===== config.mk =====
export PLATFORM = ihp-sg13g2
export DESIGN_NAME = fetch_buffer
export DESIGN_NICKNAME = d
export VERILOG_FILES = /design/src/rtl/fetch_buffer.sv
export SDC_FILE = /design/constraint.sdc
export NUM_CORES = 1
export LEC_CHECK = 0
export ABC_AREA = 1
export BUFFER_PORTS_ARGS = -buffer_cell sg13g2_buf_2
export CAP_MARGIN = 40
export CELL_PAD_IN_SITES_DETAIL_PLACEMENT = 0
export CELL_PAD_IN_SITES_GLOBAL_PLACEMENT = 2
export CORE_UTILIZATION = 39
export DETAILED_ROUTE_END_ITERATION = 8
export GPL_TIMING_DRIVEN = 0
export PLACE_DENSITY = 0.94
export SYNTH_ARGS = -nofsm -noshare
export SYNTH_HDL_FRONTEND = slang
export SYNTH_SLANG_ARGS = --single-unit

===== constraint.sdc =====
create_clock -name clk -period 1.8 [get_ports clk]
set_clock_uncertainty 0.15 [all_clocks]
set_input_delay 0.18 -clock clk [delete_from_list [all_inputs] [get_ports clk]]
set_output_delay 0.18 -clock clk [all_outputs]
set_load 0.005 [all_outputs]

===== src/rtl/fetch_buffer.sv =====
// Instruction fetch stage: issues sequential IMEM reads, buffers tagged responses
// in a small FIFO, and hands them to decode; a redirect squashes everything in flight.
module fetch_buffer #(
  parameter int DEPTH      = 4,
  parameter int ADDR_WIDTH = 16,
  parameter int DATA_WIDTH = 16
) (
  input  logic                    clk,
  input  logic                    reset,
  input  logic                    redirect_enable,
  input  logic [ADDR_WIDTH-1:0]   redirect_address,
  output logic [ADDR_WIDTH-1:0]   imem_address,
  output logic                    imem_enable,
  input  logic [DATA_WIDTH-1:0]   imem_instruction,
  output logic                    out_valid,
  input  logic                    out_ready,
  output logic [DATA_WIDTH-1:0]   out_instruction,
  output logic [ADDR_WIDTH-1:0]   out_pc,
  output logic [$clog2(DEPTH):0]  occupancy
);

  localparam int PW = $clog2(DEPTH);
  localparam int CW = PW + 1;

  logic [ADDR_WIDTH-1:0] fetch_pc_q, fetch_pc_d;
  logic [ADDR_WIDTH-1:0] inflight_pc_q, inflight_pc_d;
  logic                  inflight_q, inflight_d;
  logic                  squash_q, squash_d;
  logic [PW-1:0]         rd_ptr_q, rd_ptr_d;
  logic [PW-1:0]         wr_ptr_q, wr_ptr_d;
  logic [CW-1:0]         count_q, count_d;
  logic [ADDR_WIDTH-1:0] pc_mem_q    [DEPTH];
  logic [DATA_WIDTH-1:0] instr_mem_q [DEPTH];

  logic          issue_s;
  logic          push_s;
  logic          pop_s;
  logic [CW-1:0] pending_s;

  // Issue only when every buffered and in-flight fetch is guaranteed a slot
  always_comb begin
    pending_s = count_q + {{(CW-1){1'b0}}, inflight_q};
    issue_s   = reset & ~redirect_enable & (pending_s < CW'(DEPTH));
    push_s    = inflight_q & ~squash_q & ~redirect_enable;
    pop_s     = (count_q != {CW{1'b0}}) & out_ready & ~redirect_enable;
  end

  // Next-state for fetch pointer, in-flight tracking and FIFO bookkeeping
  always_comb begin
    fetch_pc_d    = fetch_pc_q;
    inflight_pc_d = inflight_pc_q;
    inflight_d    = 1'b0;
    squash_d      = 1'b0;
    rd_ptr_d      = rd_ptr_q;
    wr_ptr_d      = wr_ptr_q;
    count_d       = count_q;
    if (redirect_enable) begin
      fetch_pc_d = redirect_address;
      squash_d   = inflight_q;
      rd_ptr_d   = {PW{1'b0}};
      wr_ptr_d   = {PW{1'b0}};
      count_d    = {CW{1'b0}};
    end else begin
      inflight_d = issue_s;
      if (issue_s) begin
        inflight_pc_d = fetch_pc_q;
        fetch_pc_d    = fetch_pc_q + {{(ADDR_WIDTH-1){1'b0}}, 1'b1};
      end else begin
        inflight_pc_d = inflight_pc_q;
      end
      if (pop_s) begin
        rd_ptr_d = rd_ptr_q + {{(PW-1){1'b0}}, 1'b1};
      end else begin
        rd_ptr_d = rd_ptr_q;
      end
      if (push_s) begin
        wr_ptr_d = wr_ptr_q + {{(PW-1){1'b0}}, 1'b1};
      end else begin
        wr_ptr_d = wr_ptr_q;
      end
      case ({push_s, pop_s})
        2'b10:   count_d = count_q + {{(CW-1){1'b0}}, 1'b1};
        2'b01:   count_d = count_q - {{(CW-1){1'b0}}, 1'b1};
        default: count_d = count_q;
      endcase
    end
  end

  // Control state register
  always_ff @(posedge clk or negedge reset) begin
    if (!reset) begin
      fetch_pc_q    <= {ADDR_WIDTH{1'b0}};
      inflight_pc_q <= {ADDR_WIDTH{1'b0}};
      inflight_q    <= 1'b0;
      squash_q      <= 1'b0;
      rd_ptr_q      <= {PW{1'b0}};
      wr_ptr_q      <= {PW{1'b0}};
      count_q       <= {CW{1'b0}};
    end else begin
      fetch_pc_q    <= fetch_pc_d;
      inflight_pc_q <= inflight_pc_d;
      inflight_q    <= inflight_d;
      squash_q      <= squash_d;
      rd_ptr_q      <= rd_ptr_d;
      wr_ptr_q      <= wr_ptr_d;
      count_q       <= count_d;
    end
  end

  // Entry storage; contents are only meaningful below count, so no reset needed
  always_ff @(posedge clk) begin
    if (push_s) begin
      pc_mem_q[wr_ptr_q]    <= inflight_pc_q;
      instr_mem_q[wr_ptr_q] <= imem_instruction;
    end
  end

  assign imem_enable     = issue_s;
  assign imem_address    = fetch_pc_q;
  assign out_valid       = (count_q != {CW{1'b0}});
  assign out_instruction = instr_mem_q[rd_ptr_q];
  assign out_pc          = pc_mem_q[rd_ptr_q];
  assign occupancy       = count_q;

endmodule


# ---- Word level (Yosys, flattened, before mapping)
# Memory sizes are Yosys's and may differ from the RTL's.
# Cells that the tools add are included.
dict set report word_totals {
  register_bits 41
  latch_bits 0
  ram_bits 128
  mem_bits_ro 0
  output_inout_bits 53
  word_cells 44
  memories 2
}
# name words width rd rd_ports_with_merged_regs write_ports line
set memory_table {}
lappend memory_table {instr_mem_q 4 16 1 0 1 33} ;# logic [DATA_WIDTH-1:0] instr_mem_q [DEPTH];
lappend memory_table {pc_mem_q 4 16 1 0 1 32} ;# logic [ADDR_WIDTH-1:0] pc_mem_q [DEPTH];
dict set report classes {
  n_addsub 6
  multipliers 0
  div 0
  magnitude_cmp 1
  n_eq_ne 2
  n_shift 0
  mux 12
  bitwise_logic 8
  n_reduce_logical 6
}
# operator n
set ops {}
lappend ops {{16-bit two-way mux} 2}
lappend ops {{16-bit by 1-bit adder with 16-bit output (second input constant)} 1}
lappend ops {{2-bit two-way mux} 4}
lappend ops {{1-bit AND} 6}
lappend ops {{3-bit one-hot mux with 2 select lines} 1}
lappend ops {{2-bit nonzero test} 3}
lappend ops {{3-bit nonzero test} 2}
lappend ops {{2-bit by 1-bit adder with 2-bit output (second input constant)} 2}
lappend ops {{1-bit two-way mux} 4}
lappend ops {{3-bit by 1-bit adder with 3-bit output} 1}
lappend ops {{3-bit by 1-bit adder with 3-bit output (second input constant)} 1}
lappend ops {{3-bit < comparator (second input constant)} 1}
lappend ops {{3-bit two-way mux} 1}
lappend ops {{3-bit by 1-bit subtractor with 3-bit output (second input constant)} 1}
lappend ops {{2-bit by 1-bit == test with 1-bit output (second input constant)} 1}
lappend ops {{2-bit == test (second input constant)} 1}
lappend ops {{1-bit NOT} 2}
lappend ops {{2-bit AND reduction} 1}

# ---- Depth between registers and ports, before layout
# Gate-level depths: netlist (run 1).
dict set report logic_depth {
  word_depth 6
  depth_mapped 11
}

# ---- Worst setup path before layout (run 1)
# No wires, ideal clock.
dict set report synth_path {
  path_type {register to register}
  from {register fetch_pc_q[0] (netlist: imem_address[0])}
  to {register fetch_pc_q[15] (netlist: imem_address[15])}
  setup_ns 0.119
  arrival_ns 1.378
  required_time_ns 1.531
  slack_ns 0.153
  stages_incl_launch_ff 11
  n_path_buf 0
  synth_period_minus_slack_ns 1.647
  cell_sequence {dfrbpq_1 -> nand2_2 -> nor3_2 -> nand4_1 -> nor3_2 -> nand4_1 -> nor3_2 -> nand2_2 -> nand2_1 -> nand3_1 -> nand2_1}
}
dict set report synth_between {
  elab_chain_cells 3
}
# item line
set synth_lines {}
lappend synth_lines {{start, declared} 25} ;# logic [ADDR_WIDTH-1:0] fetch_pc_q, fetch_pc_d;
lappend synth_lines {{start signal, assigned} 92} ;# fetch_pc_q <= {ADDR_WIDTH{1'b0}};
lappend synth_lines {{start signal, assigned} 100} ;# fetch_pc_q <= fetch_pc_d;
lappend synth_lines {{16-bit by 1-bit adder with 16-bit output} 67} ;# fetch_pc_d = fetch_pc_q + {{(ADDR_WIDTH-1){1'b0}}, 1'b1};
lappend synth_lines {{16-bit two-way mux} 65} ;# if (issue_s) begin
lappend synth_lines {{16-bit two-way mux} 57} ;# if (redirect_enable) begin
# No other way between the ends. The select of a mux whose other input is x is not followed.
# A chain may end at the register's enable or synchronous reset.

# ---- Worst setup path in the final report (run 1)
dict set report layout_path {
  from {input port redirect_enable}
  to {memory pc_mem_q[3][13]}
}
dict set report layout_between {
  elab_chain_cells 4
}
# item line
set layout_lines {}
lappend layout_lines {{start, declared} 10} ;# input logic redirect_enable,
lappend layout_lines {{1-bit NOT (no source line)} --}
lappend layout_lines {{1-bit AND} 44} ;# push_s = inflight_q & ~squash_q & ~redirect_enable;
lappend layout_lines {{1-bit two-way mux} 112} ;# if (push_s) begin
lappend layout_lines {{1-bit two-way mux (not written as such)} 113} ;# pc_mem_q[wr_ptr_q] <= inflight_pc_q;
lappend layout_lines {{end, declared} 32}
# No other way between the ends.

==> flow_metrics.py, run 1 <==
metrics = {
    "critical_path": {
        "cp-start-kind": "input port",
        "path_max_fanout": 8,
        "crit_buf_inv": 6,
        "worstPathCellList": "buf_1, dlygate4sd3_1, nor3_2, nand3_1, buf_1, buf_1, buf_1, buf_1, o21ai_1",
        "cpMaxStageDelayCell": "dlygate4sd3_1",
        "max_stage_delay_ns": 0.43,
        "worstSetupEndpointType": "flip-flop",
        "cp_top_family": "buffers and inverters",
        "required_ns": 1.88,
        "critPathKind": "in2reg",
        "r2r_slack_ns": 0.14,
        "crit_top_cell": "buf_1",
        "arrival_ns": 1.80,
    },
    "power": {
        "irDropWorstVdd_v": 0.0114,
        "p_leak_nw": 1120,
        "cellPowerDensity_nw_per_um2": 695,
    },
    "global_route": {
        "grt_pass1_vias": 7312,
        "antenna_found_initial": 0,
        "grt_pass1_wl_microns": 50000,
        "grt_max_degree": 17,
        "grt_remaining_overflow": 0,
        "grt_usage": 0.0860,
    },
    "floorplanning": {
        "dieHeight_microns": 224,
        "fp-row-count": 49,
        "start_util": 0.399,
        "die_x_microns": 224,
        "n_tap_cell": 0,
        "coreArea_sq_um": 34900,
        "ios": 89,
        "dieArea_sq_um": 50100,
    },
    "synthesis": {
        "syn_avg_cell_area_sq_um": 16.2,
        "synth-compound-area-share": 0.184,
        "muxShareOfSynthArea": 0,
        "synth_most_common_cell": "nand2_1",
        "synth_common_cells": "240 x nand2_1, 169 x dfrbpq_1, 156 x o21ai_1, 72 x a21oi_1, 61 x inv_1",
        "synthCells": 860,
        "yosys.area_share.xor_xnor": 0.00417,
        "ys_seq_area_frac": 0.595,
        "yosysWarnings": 1,
        "synth_comb_area_leader": "compound AO/OA/AOI/OAI gates",
        "yosys-top-cells-area": "dfrbpq_1 60%, nand2_1 13%, o21ai_1 10%",
        "synthFlopType": "dfrbpq_1",
        "synth_top_area_share": 0.595,
        "ys_ff_latch": 169,
        "yosysUniqueCellTypes": 21,
        "synth-simple-area-share": 0.157,
        "synth_area_sq_um": 13900,
        "synth_top_area_cell": "dfrbpq_1",
    },
    "timing": {
        "post-route-period-util": 0.954,
        "timing.slew.headroom": 0.891,
        "final-setup-viol-count": 0,
        "fanout_violations": 1,
        "hold_viol_final": 0,
        "slew_violations": 0,
        "setup_ws_ns": 0.0824,
        "fin_tns_setup_ns": 0,
        "worstMarginPinSlew_ns": 0.273,
        "max_clock_freq_ghz": 0.582,
        "finalCriticalPeriod_ns": 1.72,
    },
    "routing": {
        "dr.first_iter.drc_count": 387,
        "routedWlPerCell_microns": 26.3,
        "num_vias": 6973,
        "dr.pass1.iters": 4,
        "viasPerCell": 5.62,
        "route.metal3.wl_microns": 14500,
        "routed-wl-metal4_microns": 782,
        "drc": 0,
        "antenna_left": 0,
        "metal2_length_microns": 17300,
        "wl_microns": 32600,
    },
    "status": {
        "status": "finished, violations left",
        "violations": "fanout limit",
    },
    "clocking": {
        "clk_path_buf_depth": 3,
        "htree_levels": 5,
        "clock_latency_ns": 0.37,
        "clkSlewWorstSetupHoldPaths_ns": 0.03,
        "cts_tree": "done",
        "cts_num_sinks": 169,
        "root_buffer": "buf_8",
        "numCtsBuffers": 49,
    },
    "placed_design": {
        "dp_slack_ns": -0.644,
        "port_buffers": 87,
        "dp.cells": 1137,
        "placed_area_sq_um": 16100,
        "dp_hpwl_microns": 24100,
        "globalplace.congestion": 0.499,
    },
    "layout": {
        "layout-drive-gt1-share": 0.163,
        "nets": 1270,
        "finish.instance_area_sq_um": 18600,
        "fin_util": 0.535,
        "layoutNonFillerInstCount": 1241,
        "syn_to_final_growth_pct": 33.9,
        "diodes": 0,
    },
    "flow_run": {
        "maxCapViolations": 0,
    },
    "worst_hold_path": {
        "min_path_type": "in2reg",
    },
}
-- worst paths after layout --
| check | start | end | cells after the start |
|---|---|---|---|
| max | redirect_enable | pc_mem_q[3][13]$_DFFE_PP_ | 9 |
| min | redirect_enable | imem_address[12]$_DFFE_PN0P_ | 4 |
| max reg2reg | imem_address[1]$_DFFE_PN0P_ | imem_address[14]$_DFFE_PN0P_ | 12 |
| min reg2reg | inflight_q$_DFF_PN0_ | squash_q$_DFF_PN0_ | 2 |
| max in group asynchronous | reset | inflight_pc_q[13]$_DFFE_PN0P_ | 4 |
| min in group asynchronous | reset | occupancy[2]$_DFFE_PN0P_ | 3 |
-- cells in the final DEF (no fill, tap or decap), types with 4 or more instances in the layout --
cell / instances
xnor2_1: 4
nor2_1: 10
o21ai_1: 156
buf_16: 16
dfrbpq_2: 4
inv_2: 4
a22oi_1: 43
buf_2: 115
inv_1: 67
buf_4: 5
dfrbpq_1: 165
nand2_2: 4
tiehi: 128
dlygate4sd3_1: 37
nor3_2: 4
nand2_1: 238
buf_8: 47
buf_1: 87
a21oi_1: 72
nand3_1: 22
-- state kept, by name, indices dropped and copies added, names as in the netlist --
signal,cells
instr_mem_q,64
inflight_q,1
imem_address,16
squash_q,1
inflight_pc_q,16
wr_ptr_q,2
pc_mem_q,64
rd_ptr_q,2
occupancy,3
-- repair_timing --
item,4_1_cts,5_1_grt
setup buffers,2,10
resized for setup,49,35
endpoints found under the hold margin,83,0
setup endpoints to repair,79,125
pin swaps,6,12
cloned,0,0
hold buffers,37,0
-- cells by family (layout without fill, tap and decap cells) --
group,count (synthesis),in the layout
AOI/OAI and AO/OA,273,273
xor gates and xnor gates,4,4
buffers and inverters,125,379
DFF,169,169
other,1,128
and+or+nand+nor,288,288
-- where the power goes --
group / internal [W] / total (W) / switching, W
Combinational: 0.00103 / 0.00233 / 0.00130
Sequential: 0.00637 / 0.00671 / 0.000333
Clock: 0.00265 / 0.00391 / 0.00126
Total: 0.0101 / 0.0129 / 0.00289
-- worst register-to-register path, stage delays in order (launching register included) --
cell and delay (ns):
dfrbpq_2 0.20, nand2_2 0.08, nor3_2 0.15, nand4_1 0.12, buf_2 0.11, nor3_2 0.15, nand4_1 0.12, buf_2 0.12
nor3_2 0.13, inv_1 0.07, nand2_1 0.04, nand3_1 0.07, nand2_1 0.04
-- layout make-up --
| class | count | area [sq um] |
|---|---|---|
| inverter | 63 | 356 |
| sequential | 169 | 8290 |
| fill | 2017 | 16200 |
| buffer | 59 | 499 |
| timing repair buffer | 199 | 2180 |
| clock buffer | 49 | 1500 |
| clock inverter | 9 | 49.0 |
| tie | 128 | 929 |
| multi-input combinational | 565 | 4830 |
-- metrics by stage --
step                hold slack [ns]  power (W)
floorplan                     0.101    0.00781
global route                0.00452     0.0135
CTS                         0.00779     0.0129
global placement              0.105    0.00874
finish                       0.0159     0.0129
detailed placement            0.118    0.00887
-- layer usage --
| layer | part of all wire | vias up | GRT usage |
|---|---|---|---|
| Metal1 | - | 3634 | - |
| Metal2 | 0.53 | 3208 | 0.213 |
| Metal3 | 0.45 | 131 | 0.138 |
| Metal4 | 0.024 | 0 | 0.00113 |
| Metal5 | 0 | - | 0 |
Note: power is estimated with default switching activity, not from simulation.
==> inputs of run 2 (changes only) <==
--- a/config.mk
+++ b/config.mk
@@ -10,10 +10,11 @@
 export CAP_MARGIN = 40
 export CELL_PAD_IN_SITES_DETAIL_PLACEMENT = 0
 export CELL_PAD_IN_SITES_GLOBAL_PLACEMENT = 2
-export CORE_UTILIZATION = 39
+export CORE_UTILIZATION = 40
+export CTS_BUF_LIST = sg13g2_buf_8
 export DETAILED_ROUTE_END_ITERATION = 8
 export GPL_TIMING_DRIVEN = 0
-export PLACE_DENSITY = 0.94
+export PLACE_DENSITY = 0.95
 export SYNTH_ARGS = -nofsm -noshare
 export SYNTH_HDL_FRONTEND = slang
 export SYNTH_SLANG_ARGS = --single-unit
==> flow_metrics.py, run 2 (synthesized netlist as in run 1, its figures left out) <==
metrics = {
    "status": {
        "status": "finished, violations left",
        "violations": "fanout limit",
    },
    "routing": {
        "num_vias": 6814,
        "drc": 0,
        "routedWlPerCell_microns": 26.0,
        "wl_microns": 32100,
        "dr.pass1.iters": 4,
        "viasPerCell": 5.52,
        "antenna_left": 0,
        "dr.first_iter.drc_count": 282,
    },
    "floorplanning": {
        "start_util": 0.412,
        "n_tap_cell": 0,
        "fp-row-count": 48,
        "coreArea_sq_um": 33800,
        "ios": 89,
        "dieArea_sq_um": 49100,
        "die_x_microns": 222,
        "dieHeight_microns": 222,
    },
    "power": {
        "p_leak_nw": 1080,
        "cellPowerDensity_nw_per_um2": 670,
        "irDropWorstVdd_v": 0.00916,
    },
    "global_route": {
        "grt_max_degree": 17,
        "grt_pass1_wl_microns": 48900,
        "grt_pass1_vias": 7173,
        "grt_remaining_overflow": 0,
        "grt_usage": 0.0872,
        "antenna_found_initial": 0,
    },
    "clocking": {
        "clkSlewWorstSetupHoldPaths_ns": 0.03,
        "numCtsBuffers": 49,
        "clk_path_buf_depth": 3,
        "clock_latency_ns": 0.31,
        "cts_num_sinks": 169,
        "cts_tree": "done",
        "root_buffer": "buf_8",
        "htree_levels": 5,
    },
    "timing": {
        "finalCriticalPeriod_ns": 1.70,
        "post-route-period-util": 0.945,
        "timing.slew.headroom": 0.887,
        "fanout_violations": 1,
        "holdWs_ns": 0.0582,
        "fin_tns_setup_ns": 0,
        "final-setup-viol-count": 0,
        "worstMarginPinSlew_ns": 0.282,
        "slew_violations": 0,
        "max_clock_freq_ghz": 0.588,
        "hold_viol_final": 0,
    },
    "placed_design": {
        "dp_hpwl_microns": 23600,
        "port_buffers": 87,
        "globalplace.congestion": 0.507,
    },
    "flow_run": {
        "maxCapViolations": 0,
    },
    "worst_hold_path": {
        "hp-start": "redirect_enable",
        "min_path_type": "in2reg",
    },
    "critical_path": {
        "cp-start-kind": "flip-flop",
        "required_ns": 1.47,
        "r2r-start": "imem_address[0]$_DFFE_PN0P_",
        "path_max_fanout": 8,
        "worstSetupEndpointType": "primary output",
        "arrival_ns": 1.37,
        "crit_path_start": "rd_ptr_q[1]$_DFFE_PN0P_",
        "critPathKind": "reg2out",
    },
    "layout": {
        "layout_common_cells": "239 x nand2_1, 167 x dfrbpq_1, 156 x o21ai_1",
        "syn_to_final_growth_pct": 30.2,
        "reg.largest.list": "instr_mem_q x64, pc_mem_q x64",
        "layout-drive-gt1-share": 0.146,
        "nets": 1264,
        "diodes": 0,
        "final_common_cell": "nand2_1",
    },
}
==> run 2: worst paths after layout <==
kind	endpoint	slack, ns	depth (start not counted)
hold / removal	wr_ptr_q[0]$_DFFE_PN0P_	0.06	4
setup / recovery	out_pc[2]	0.1	6
setup reg to reg	imem_address[15]$_DFFE_PN0P_	0.1	11
min in group asynchronous	occupancy[1]$_DFFE_PN0P_	0.08	2
max in group asynchronous	inflight_pc_q[8]$_DFFE_PN0P_	1.13	3
hold reg to reg	squash_q$_DFF_PN0_	0.13	2
==> run 2: metal layers <==
layer   up-vias  global-route usage  routed length [microns]
Metal4        0                   0                      465
Metal1     3613                   -                        -
Metal5        -                   0                        0
Metal3       91               0.143                    14200
Metal2     3110               0.213                    17400
==> run 2: power by group <==
group          internal (W)  switching [W]  total [W]
combinational      0.000989        0.00130    0.00229
clock               0.00201        0.00114    0.00315
sequential          0.00637       0.000327    0.00670
==> run 2: per-stage QoR <==
stage	setup WS, ns	utilization	std cells	power, W	cell area, sq um
finish	0.0984	0.536	1235	0.0121	18100
global route	-0.0399	0.536	1235	0.0127	18100
CTS	0.000789	0.531	1229	0.0121	17900
detailed placement	-0.500	0.476	1136	0.00886	16100
global placement	-0.303	0.462	1074	0.00873	15600
floorplan	0.153	-	987	0.00781	14800
==> run 2: critical path: stages, from the launching register on <==
cell,delay (ns)
dfrbpq_1,0.28
inv_2,0.13
buf_1,0.12
buf_1,0.17
a21oi_1,0.13
a22oi_1,0.13
buf_2,0.11
==> run 2: cell type report <==
class	instances	area (sq um)
fillers	1931	15700
flip-flops and latches	169	8280
multi-input cells	565	4830
repair buffers	191	2030
clock buffers	49	1160
tie cells	128	929
plain buffers	61	481
inverters	63	356
clock inverters	9	49.0
==> run 2: what timing repair did <==
item | in CTS | in global routing
setup buffers | 2 | 7
pin swaps | 3 | 8
gates resized for setup | 29 | 29
hold buffers | 33 | 0
cloned | 0 | 0
endpoints found under the setup margin | 86 | 72
endpoints found under the hold margin | 81 | 0
==> inputs of run 3 (changes only) <==
--- a/config.mk
+++ b/config.mk
@@ -15,6 +15,7 @@
 export DETAILED_ROUTE_END_ITERATION = 8
 export GPL_TIMING_DRIVEN = 0
 export PLACE_DENSITY = 0.95
+export REMOVE_ABC_BUFFERS = 1
 export SYNTH_ARGS = -nofsm -noshare
 export SYNTH_HDL_FRONTEND = slang
 export SYNTH_SLANG_ARGS = --single-unit
==> constraint.sdc (replaced) <==
create_clock -name clk -period 1.85 [get_ports clk]
set_clock_uncertainty 0.15 [all_clocks]
set_input_delay 0.185 -clock clk [delete_from_list [all_inputs] [get_ports clk]]
set_output_delay 0.185 -clock clk [all_outputs]
set_load 0.005 [all_outputs]
==> flow_metrics.py, run 3 (synthesized netlist as in run 1, its figures left out) <==
metrics = {
    "routing": {
        "drc": 0,
        "dr.first_iter.drc_count": 274,
        "antenna_left": 0,
        "viasPerCell": 5.55,
        "routedWlPerCell_microns": 24.1,
        "dr.pass1.iters": 4,
        "wl_microns": 28900,
        "num_vias": 6663,
    },
    "global_route": {
        "grt_remaining_overflow": 0,
        "grt_usage": 0.0794,
        "grt_pass1_wl_microns": 45300,
        "grt_max_degree": 17,
        "antenna_found_initial": 0,
        "grt_pass1_vias": 7043,
    },
    "worst_hold_path": {
        "hp-start": "redirect_enable",
        "hold_path_depth": 4,
        "min_path_type": "in2reg",
        "whs_endpoint": "squash_q$_DFF_PN0_",
    },
    "critical_path": {
        "rr_endpoint": "imem_address[15]$_DFFE_PN0P_",
        "cp-start-kind": "flip-flop",
        "arrival_ns": 1.38,
        "worstPathCellList": "buf_1, buf_1, a21oi_1, a22oi_1, buf_2",
        "path_max_fanout": 8,
        "r2r_slack_ns": 0.15,
        "max_stage_delay_ns": 0.26,
        "required_ns": 1.51,
        "critPathKind": "reg2out",
        "crit_top_cell": "buf_1",
        "cp_top_family": "buffers and inverters",
        "crit_buf_inv": 3,
        "worstSetupEndpointType": "primary output",
        "r2r_cells": 10,
        "cpMaxStageDelayCell": "dfrbpq_2",
        "r2r-start": "imem_address[0]$_DFFE_PN0P_",
    },
    "placed_design": {
        "globalplace.congestion": 0.536,
        "placed_area_sq_um": 15900,
        "dp_hpwl_microns": 21100,
        "port_buffers": 88,
    },
    "flow_run": {
        "maxCapViolations": 0,
    },
    "power": {
        "irDropWorstVdd_v": 0.0132,
        "internal-power_w": 0.00900,
        "p_switching_w": 0.00260,
        "p_seq_frac": 0.563,
        "cellPowerDensity_nw_per_um2": 655,
        "power_w": 0.0116,
        "pwr-share-comb": 0.174,
        "netSwitchingFraction": 0.224,
        "p_clk_frac": 0.264,
        "p_leak_nw": 1100,
    },
    "clocking": {
        "clock_latency_ns": 0.31,
        "cts_tree": "done",
        "numCtsBuffers": 49,
        "clk_path_buf_depth": 3,
        "root_buffer": "buf_8",
        "cts_num_sinks": 169,
        "clkSlewWorstSetupHoldPaths_ns": 0.03,
        "htree_levels": 5,
    },
    "timing": {
        "post-route-period-util": 0.926,
        "fanout_violations": 1,
        "fin_tns_setup_ns": 0,
        "finalCriticalPeriod_ns": 1.71,
        "worstMarginPinSlew_ns": 0.280,
        "holdWs_ns": 0.0474,
        "slew_violations": 0,
        "final-setup-viol-count": 0,
        "timing.slew.headroom": 0.888,
        "hold_viol_final": 0,
        "max_clock_freq_ghz": 0.584,
    },
    "layout": {
        "layout_common_cells": "239 x nand2_1, 167 x dfrbpq_1, 156 x o21ai_1",
        "fin_util": 0.524,
        "reg.largest.list": "instr_mem_q x64, pc_mem_q x64",
        "finish.instance_area_sq_um": 17700,
        "layout-drive-gt1-share": 0.141,
        "n_fill_cell": 1935,
        "diodes": 0,
        "syn_to_final_growth_pct": 27.3,
        "nets": 1229,
        "final_common_cell": "nand2_1",
    },
    "floorplanning": {
        "dieArea_sq_um": 49100,
        "fp-row-count": 48,
        "coreArea_sq_um": 33800,
        "n_tap_cell": 0,
        "start_util": 0.412,
        "ios": 89,
        "die_x_microns": 222,
        "dieHeight_microns": 222,
    },
    "status": {
        "status": "finished, violations left",
        "violations": "fanout limit",
    },
}
==> run 3: cell count changes in the layout (fill, tap and decap cells not counted), sizes merged <==
cell / change
buf: -35
==> run 3: how the worst max path moves through the flow <==
stage	depth (start not counted)	start	to	slack (ns)
finish	5	rd_ptr_q[0]$_DFFE_PN0P_	out_pc[15]	0.14
global route	13	occupancy[0]$_DFFE_PN0P_	imem_address[10]$_DFFE_PN0P_	-0.004
CTS	13	occupancy[0]$_DFFE_PN0P_	imem_address[10]$_DFFE_PN0P_	0.0009
detailed placement	15	reset	imem_address[7]$_DFFE_PN0P_	-0.69
global placement	4	redirect_enable	instr_mem_q[2][13]$_DFFE_PP_	-2.00
floorplan	4	inflight_q$_DFF_PN0_	instr_mem_q[1][0]$_DFFE_PP_	-0.49
==> run 3: cell type report <==
type,count,area (sq um),area share
flip-flops and latches,169,8280,0.468
repair buffers,217,2120,0.120
clock buffers,49,1160,0.0652
clock inverters,9,49.0,0.00277
inverters,63,354,0.0200
multi-input cells,565,4820,0.272
tie cells,128,929,0.0524
==> run 3: routing by layer <==
layer	vias to the layer above	GRT usage	wire, microns
Metal1	3558	-	-
Metal2	3002	0.183	14800
Metal3	101	0.139	13500
Metal4	2	0	618
Metal5	-	0	8
==> run 3: per-stage QoR <==
step           std cells  setup slack, ns
6_report            1200            0.136
5_1_grt             1200         -0.00415
3_3_place_gp        1013            -2.00
2_1_floorplan        925           -0.495
3_5_place_dp        1108           -0.692
4_1_cts             1198         0.000870
==> run 3: repair_timing <==
action	4_1_cts	5_1_grt
hold buffers	33	0
endpoints found under the hold margin	81	0
setup buffers	4	2
setup endpoints to repair	49	33
resized for setup	22	13
pin swaps	3	2
==> run 3: power groups by stage <==
stage | combinational, W | clock [W] | sequential (W)
after detailed placement | 0.00198 | 0 | 0.00656
after CTS | 0.00203 | 0.00308 | 0.00653
after floorplan | 0.00103 | 0 | 0.00651
final | 0.00201 | 0.00306 | 0.00652
after global routing | 0.00231 | 0.00324 | 0.00660
after global placement | 0.00179 | 0 | 0.00664
==> run 3: worst register-to-register path, stage by stage (launching register included) <==
cell and delay, ns:
dfrbpq_1 0.22, nand2_2 0.10, nor3_2 0.16, nand4_1 0.20, nor3_2 0.19, nand4_1 0.19
nor3_2 0.15, nand2_2 0.07, nand2_1 0.04, nand3_1 0.08, nand2_1 0.04
